<file path="config.mk">
export PLATFORM = ihp-sg13g2
export DESIGN_NAME = hazard_ctrl
export DESIGN_NICKNAME = d
export VERILOG_FILES = /design/src/rtl/hazard_ctrl.sv
export SDC_FILE = /design/constraint.sdc
export NUM_CORES = 1
export LEC_CHECK = 0
export BUFFER_PORTS_ARGS = -buffer_cell sg13g2_buf_4
export CAP_MARGIN = 20
export CORE_MARGIN = 17
export CORE_UTILIZATION = 31
export CTS_CLUSTER_DIAMETER = 120
export DETAILED_ROUTE_END_ITERATION = 8
export PLACE_DENSITY_LB_ADDON = 0.08
export SLEW_MARGIN = 25
export SYNTH_ARGS = -nofsm -noshare
export SYNTH_HDL_FRONTEND = slang
export SYNTH_SLANG_ARGS = --single-unit
</file>
<file path="constraint.sdc">
create_clock -name Clk -period 3.6 [get_ports Clk]
set_input_delay 0.9 -clock Clk [delete_from_list [all_inputs] [get_ports Clk]]
set_output_delay 0.9 -clock Clk [all_outputs]
set_load 0.05 [all_outputs]
</file>
<file path="src/rtl/hazard_ctrl.sv">
// hazard_ctrl: D-stage hazard detection and forwarding control for the
// 5-stage MIPS pipeline, plus the mult/div busy sequencer.
//
// Ports:
//   Clk, Reset               clock (rising edge), async active-low reset
//   RS_D, RT_D               D-stage source register addresses
//   Tuse_RS, Tuse_RT         cycles until each source is needed (3 = unused)
//   A3_E/Tnew_E/Link_E       E-stage destination, readiness, link write
//   A3_M/Tnew_M/Link_M       M-stage destination, readiness, link write
//   A3_W                     W-stage destination (always ready)
//   MD_Use_D                 D instruction touches the mult/div unit or HI/LO
//   MD_Start_E, MD_Is_Div    mult/div start in E, and its kind
//   MD_Cancel                flush the busy sequencer
//   StallF, StallD, ClearE   pipeline stall/bubble controls (combinational)
//   Forward_RS_D_src/_RT_    D-stage forward selects (combinational)
//   MD_Busy                  mult/div unit busy (combinational)
//   Stall_Cnt                stall-cycle counter, present only when
//                            HAZARD_STAT_EN is defined
module hazard_ctrl #(
    parameter int unsigned MULT_CYCLES = 5,
    parameter int unsigned DIV_CYCLES  = 10
) (
    input  logic        Clk,
    input  logic        Reset,
    input  logic [4:0]  RS_D,
    input  logic [4:0]  RT_D,
    input  logic [1:0]  Tuse_RS,
    input  logic [1:0]  Tuse_RT,
    input  logic [4:0]  A3_E,
    input  logic [1:0]  Tnew_E,
    input  logic        Link_E,
    input  logic [4:0]  A3_M,
    input  logic [1:0]  Tnew_M,
    input  logic        Link_M,
    input  logic [4:0]  A3_W,
    input  logic        MD_Use_D,
    input  logic        MD_Start_E,
    input  logic        MD_Is_Div,
    input  logic        MD_Cancel,
    output logic        StallF,
    output logic        StallD,
    output logic        ClearE,
    output logic [2:0]  Forward_RS_D_src,
    output logic [2:0]  Forward_RT_D_src,
    output logic        MD_Busy
`ifdef HAZARD_STAT_EN
    ,
    output logic [31:0] Stall_Cnt
`endif
);

    localparam int unsigned CNT_W = 4;

    localparam logic [2:0] FWD_RF    = 3'd0;
    localparam logic [2:0] FWD_PC4_E = 3'd1;
    localparam logic [2:0] FWD_AO_M  = 3'd2;
    localparam logic [2:0] FWD_PC4_M = 3'd3;
    localparam logic [2:0] FWD_WD_W  = 3'd4;

    typedef enum logic {
        MD_IDLE,
        MD_BUSY
    } md_state_t;

    md_state_t         md_state, md_state_nxt;
    logic [CNT_W-1:0]  md_cnt, md_cnt_nxt;
    logic              stall;

    // Forward select for one operand. The youngest stage writing the register
    // decides: if its value is not ready yet nothing older may be used.
    function automatic logic [2:0] fwd_sel(
        input logic [4:0] x,
        input logic [4:0] a3_e, input logic [1:0] tnew_e, input logic link_e,
        input logic [4:0] a3_m, input logic [1:0] tnew_m, input logic link_m,
        input logic [4:0] a3_w
    );
        logic [2:0] sel;
        sel = FWD_RF;
        if (x == 5'd0) begin
            sel = FWD_RF;
        end else if (x == a3_e && tnew_e != 2'd0) begin
            sel = FWD_RF;
        end else if (x == a3_e && link_e) begin
            sel = FWD_PC4_E;
        end else if (x == a3_m && tnew_m != 2'd0) begin
            sel = FWD_RF;
        end else if (x == a3_m) begin
            sel = link_m ? FWD_PC4_M : FWD_AO_M;
        end else if (x == a3_w) begin
            sel = FWD_WD_W;
        end
        return sel;
    endfunction

    // Operand needed before the producing stage can deliver it.
    function automatic logic data_stall(
        input logic [4:0] x, input logic [1:0] tuse,
        input logic [4:0] a3_e, input logic [1:0] tnew_e,
        input logic [4:0] a3_m, input logic [1:0] tnew_m
    );
        return (x != 5'd0) && (tuse != 2'd3) &&
               (((x == a3_e) && (tuse < tnew_e)) ||
                ((x == a3_m) && (tuse < tnew_m)));
    endfunction

    // Mult/div sequencer state register.
    always_ff @(posedge Clk or negedge Reset) begin
        if (!Reset) begin
            md_state <= MD_IDLE;
            md_cnt   <= '0;
        end else begin
            md_state <= md_state_nxt;
            md_cnt   <= md_cnt_nxt;
        end
    end

    // Sequencer next state; cancel overrides start and countdown.
    always_comb begin
        md_state_nxt = md_state;
        md_cnt_nxt   = md_cnt;
        case (md_state)
            MD_IDLE: begin
                if (MD_Start_E) begin
                    md_state_nxt = MD_BUSY;
                    md_cnt_nxt   = MD_Is_Div ? CNT_W'(DIV_CYCLES) : CNT_W'(MULT_CYCLES);
                end
            end
            MD_BUSY: begin
                md_cnt_nxt = md_cnt - CNT_W'(1);
                if (md_cnt == CNT_W'(1)) begin
                    md_state_nxt = MD_IDLE;
                end
            end
            default: begin
                md_state_nxt = MD_IDLE;
                md_cnt_nxt   = '0;
            end
        endcase
        if (MD_Cancel) begin
            md_state_nxt = MD_IDLE;
            md_cnt_nxt   = '0;
        end
    end

    // Combinational hazard outputs.
    always_comb begin
        MD_Busy = MD_Start_E | (md_cnt != '0);
        stall   = data_stall(RS_D, Tuse_RS, A3_E, Tnew_E, A3_M, Tnew_M) |
                  data_stall(RT_D, Tuse_RT, A3_E, Tnew_E, A3_M, Tnew_M) |
                  (MD_Use_D & MD_Busy);
        StallF  = stall;
        StallD  = stall;
        ClearE  = stall;
        Forward_RS_D_src = fwd_sel(RS_D, A3_E, Tnew_E, Link_E, A3_M, Tnew_M, Link_M, A3_W);
        Forward_RT_D_src = fwd_sel(RT_D, A3_E, Tnew_E, Link_E, A3_M, Tnew_M, Link_M, A3_W);
    end

`ifdef HAZARD_STAT_EN
    // Saturating count of stalled cycles.
    always_ff @(posedge Clk or negedge Reset) begin
        if (!Reset) begin
            Stall_Cnt <= '0;
        end else if (stall && (Stall_Cnt != 32'hFFFF_FFFF)) begin
            Stall_Cnt <= Stall_Cnt + 32'd1;
        end
    end
`endif

endmodule
</file>
Yosys cells after proc, flatten, opt, wreduce, memory -nomap -nowiden
Cells that the tools add are included.
Cells by class
  add/sub/neg operators: 1
  $mul: 0
  divide/modulo/power cells: 0
  $lt $le $gt $ge: 4
  eq/ne operators: 10
  shift operators: 0
  mux-type cells: 21
  bitwise operators: 5
  reduce and logical (&&, ||, !) cells: 23
Operators by type and width (count)
  3-bit two-way mux: 12
  5-bit equality test: 6
  1-bit logical AND: 14
  4-bit two-way mux: 3
  5-bit logical NOT: 2
  5-bit nonzero test: 2
  2-bit less-than comparator: 4
  4-bit case mux with 2 select lines: 1
  4-bit by 1-bit equality test with 1-bit output, second input constant: 1
  1-bit two-way mux: 4
  2-bit inequality test, second input constant: 2
  2-bit nonzero test: 2
  4-bit nonzero test: 1
  4-bit by 1-bit subtractor with 4-bit output, second input constant: 1
  3-bit inequality test, second input constant: 1
  1-bit bitwise OR: 3
  1-bit logical OR: 2
  1-bit case mux with 2 select lines: 1
  1-bit AND: 1
  1-bit NOT: 1
Word-level totals
  register bits after elaboration: 5
  bits in latches: 0
  bits in writable memories: 0
  ROM bits: 0
  bits of input ports: 41
  output and inout port bits: 10
  logic and storage cells: 66
  memories: 0

Logic depth before layout (Yosys ltp)
  depth in word-level cells: 7
  mapped depth: 6
  depth with buffers taken out: 5

Least setup slack after synthesis
Ideal clock, no wire load.
  kind: input to output
  start point: in A3_M[1]
  end point: out Forward_RT_D_src[0]
  arrival: 1.910 ns
  required time: 2.700 ns
  path slack: 0.790 ns
  stages: 5
  buffers on the path: 0
  cells stage by stage: xor2_1 > nor4_2 > and2_1 > nand3_1 > a221oi_1
Between the ends
  longest elaborated chain between the ends: 6
  elaborated cells between the ends (all ways): 7
  classes of those cells: eq/ne (1); mux (5); reduce/logical (1)
Ends and longest elaborated chain
  start: declaration: line 32  | input logic [4:0] A3_M,
  5-bit equality test *: line 85, 87
  3-bit two-way mux / 1-bit logical AND (equally long branches): line 87, 85
  3-bit two-way mux *: line 85  | end else if (x == a3_m && tnew_m != 2'd0) begin
  3-bit two-way mux *: line 83  | end else if (x == a3_e && link_e) begin
  3-bit two-way mux *: line 81  | end else if (x == a3_e && tnew_e != 2'd0) begin
  3-bit two-way mux *: line 79  | if (x == 5'd0) begin
  end: declaration: line 44  | output logic [2:0] Forward_RT_D_src,
Mark *: on every way between the ends. The rest lies on a longest branch, timed or not.

Final worst setup path
  start point: in RT_D[1]
  end point: out Forward_RT_D_src[0]
Between the ends
  longest elaborated chain between the ends: 6
  elaborated cells between the ends (all ways): 11
  classes of those cells: eq/ne (2); mux (5); reduce/logical (4)
Ends and longest elaborated chain
  start: declaration: line 26  | input logic [4:0] RT_D,
  5-bit equality test: line 85, 87
  3-bit two-way mux / 1-bit logical AND (equally long branches): line 87, 85
  3-bit two-way mux: line 85
  3-bit two-way mux: line 83
  3-bit two-way mux: line 81
  3-bit two-way mux *: line 79
Marked as above.

==> impl_metrics.env <==
export IMPL_pin_count=51
export IMPL_grt_busiest_layer="Metal2"
export IMPL_cellPowerDensity_mw_per_mm2=99.94
export IMPL_routed_wl_um=4140
export IMPL_tns_ns=0
export IMPL_metal2Wirelength_um=2383
export IMPL_clk_pin_slew_worst_paths_ns=0.03
export IMPL_gp_congestion=0.4709
export IMPL_antenna_found_initial=0
export IMPL_grt_pass1_wl_um=6732
export IMPL_die_h_um=103.9
export IMPL_area_growth_synth_to_final_pct=50.18
export IMPL_cp_data_required_time_ns=2.70
export IMPL_grt_util_metal2=0.1486
export IMPL_max_cap_viol_count=0
export IMPL_max_freq_mhz=363.8
export IMPL_synth_ff_type="dfrbpq_1"
export IMPL_final_cell_mix="53 x buf_4, 17 x xor2_1, 14 x nor2_1"
export IMPL_start_util=0.3387
export IMPL_overflow=0
export IMPL_metal4_usage=0
export IMPL_worstSetupPathType="in2out"
export IMPL_ys_top_cells_by_area="xor2_1 16%, dfrbpq_1 16%, xnor2_1 11%, nor2_1 6.7%, nand2_1 5.3%"
export IMPL_yosys_area_top_type_share=0.1629
export IMPL_cts_repair_resized=0
export IMPL_critPathArrivalTime_ns=1.85
export IMPL_synth_simple_area_share=0.3725
export IMPL_grt_max_degree=9
export IMPL_routedWlPerCell_um=23.26
export IMPL_period_needed_ns=2.749
export IMPL_path_max_fanout=4
export IMPL_synth_xor_area_share=0.2779
export IMPL_vias_per_cell=5.562
export IMPL_dr_wl_metal3_um=1659
export IMPL_end_kind="output port"
export IMPL_grt_usage=0.05508
export IMPL_cts_sinks=5
export IMPL_setup_viol=0
export IMPL_fin_crit_sh=0.7635
export IMPL_status="finished clean"
export IMPL_avgSynthCellArea_sq_um=12.02
export IMPL_hpwl_um=3785
export IMPL_start_kind="input port"
export IMPL_syn_nets=167
export IMPL_num_rows=17
export IMPL_hp_class="reg2reg"
export IMPL_core_area_sq_mm=0.004473
export IMPL_grt_pass1_vias=1054
export IMPL_clockBufferDepth=2
export IMPL_metal3_usage=0.08044
export IMPL_io_buffers=50
export IMPL_nets=220
export IMPL_taps=0
export IMPL_synth_compound_area_frac=0.1448
export IMPL_cts_buffers=3
export IMPL_die_w_um=103.9
export IMPL_post_route_drc_count=0
export IMPL_power_leakage_uw=0.1529
export IMPL_synth_top_area_cell="xor2_1"
export IMPL_drt_iter0_markers=54
export IMPL_r2r_cells=4
export IMPL_synth_area_mux_share=0.01198
export IMPL_syn_inst=126
export IMPL_hold_viol=0
export IMPL_slew_violations=0
export IMPL_dieArea_sq_mm=0.01080
export IMPL_yosysWarnings=1
export IMPL_clk_latency_ns=0.16
export IMPL_ant_nets=0
export IMPL_rsz0062_at_grt="false"
export IMPL_hold_depth=2
export IMPL_ctsRootBufferMaster="buf_4"
export IMPL_tightest_slew_ns=0.2182
export IMPL_first_pass_iters=4
export IMPL_clock_skew_ns=0.0003145
export IMPL_layout_commonest_cell="buf_4"
export IMPL_synthDistinctLibCells=22
export IMPL_post_cts_setup_buffer_count=0
export IMPL_synth_seq_cells=5
export IMPL_final_instance_count_excl_fill=178
export IMPL_diodes=0
export IMPL_drive_gt1_frac=0.3090
export IMPL_drv_fanout=0
export IMPL_synth_comb_area_leader="simple AND/OR/NAND/NOR gates"
export IMPL_peakVddDrop_mv=3.633
export IMPL_cts_tree="built"
export IMPL_routed_wl_metal4_um=97
export IMPL_synth_area_sq_mm=0.001515
export IMPL_holdBufCountCts=0
export IMPL_vias=990
export IMPL_relSlewSlack=0.9130
export IMPL_placed_cells=174
export IMPL_seq_area_frac_synth=0.1617
export IMPL_htreeDepth=1
## cell families after synthesis
kind of cell	after synthesis
buf+inv	8
xor+xnor	29
simple gates	64
mux	1
compound gates	19
flops	5
## metal layers
layer | part of all wire | vias to the layer above
Metal5 | 0 | -
Metal4 | 0.023 | 0
Metal3 | 0.40 | 22
Metal2 | 0.58 | 428
Metal1 | - | 540
## synth_stat cells (all sizes together) (3+ instances only)
| library cell | n |
|---|---|
| o21ai | 3 |
| or2 | 4 |
| xnor2 | 12 |
| xor2 | 17 |
| inv | 6 |
| nand3 | 6 |
| a21o | 4 |
| a21oi | 4 |
| dfrbpq | 5 |
| a221oi | 5 |
| nor2b | 6 |
| nand2b | 6 |
| nand2 | 11 |
| a22oi | 3 |
| nor4 | 6 |
| nor2 | 14 |
| nor3 | 9 |
## area by class of cell
class	instances	area [sq um]
clock buffer	3	43.55
clock inverter	1	5.443
fill	266	2197
inverter	6	32.66
multi-input combinational	113	1223
sequential	5	244.9
timing repair buffer	50	725.8
## through the flow
stage	total power [uW]	worst slack [ns]	util	instance area, sq um	hold WS [ns]
after CTS	229.2	0.8300	0.5087	2275	0.3322
after global routing	241.8	0.7384	0.5087	2275	0.3526
after detailed placement	183.0	0.8350	0.4978	2226	0.3228
after global placement	183.1	0.8368	0.4978	2226	0.3301
final	227.4	0.8513	0.5087	2275	0.3318
after floorplan	134.9	0.7899	-	1515	0.2987
## critical path, cell delays in order
cell	delay [ns]
buf_4	0.07
xor2_1	0.10
nor4_2	0.19
and2_1	0.16
nand3_1	0.09
a221oi_1	0.16
buf_4	0.17
## registers in the layout (all words and copies together) (netlist names)
register and cells:
md_cnt 4, md_state 1
## report_power, final
part	internal [uW]	switching, uW
sequential	81.6	3.86
combinational	50.2	46.6
clock	31.1	13.9
total	163	64.3
## path summary, 6_finish.rpt
check / slack (ns) / from / endpoint
setup / recovery: 0.85 / RT_D[1] / Forward_RT_D_src[0]
hold / removal: 0.33 / md_cnt[1] / md_cnt[1]
setup reg to reg: 2.77 / md_cnt[0] / md_cnt[3]
hold reg to reg: 0.33 / md_cnt[1] / md_cnt[1]
max in group asynchronous: 2.64 / Reset / md_cnt[0]
min in group asynchronous: 0.94 / Reset / md_state
Power figures use the tool's default switching activity.
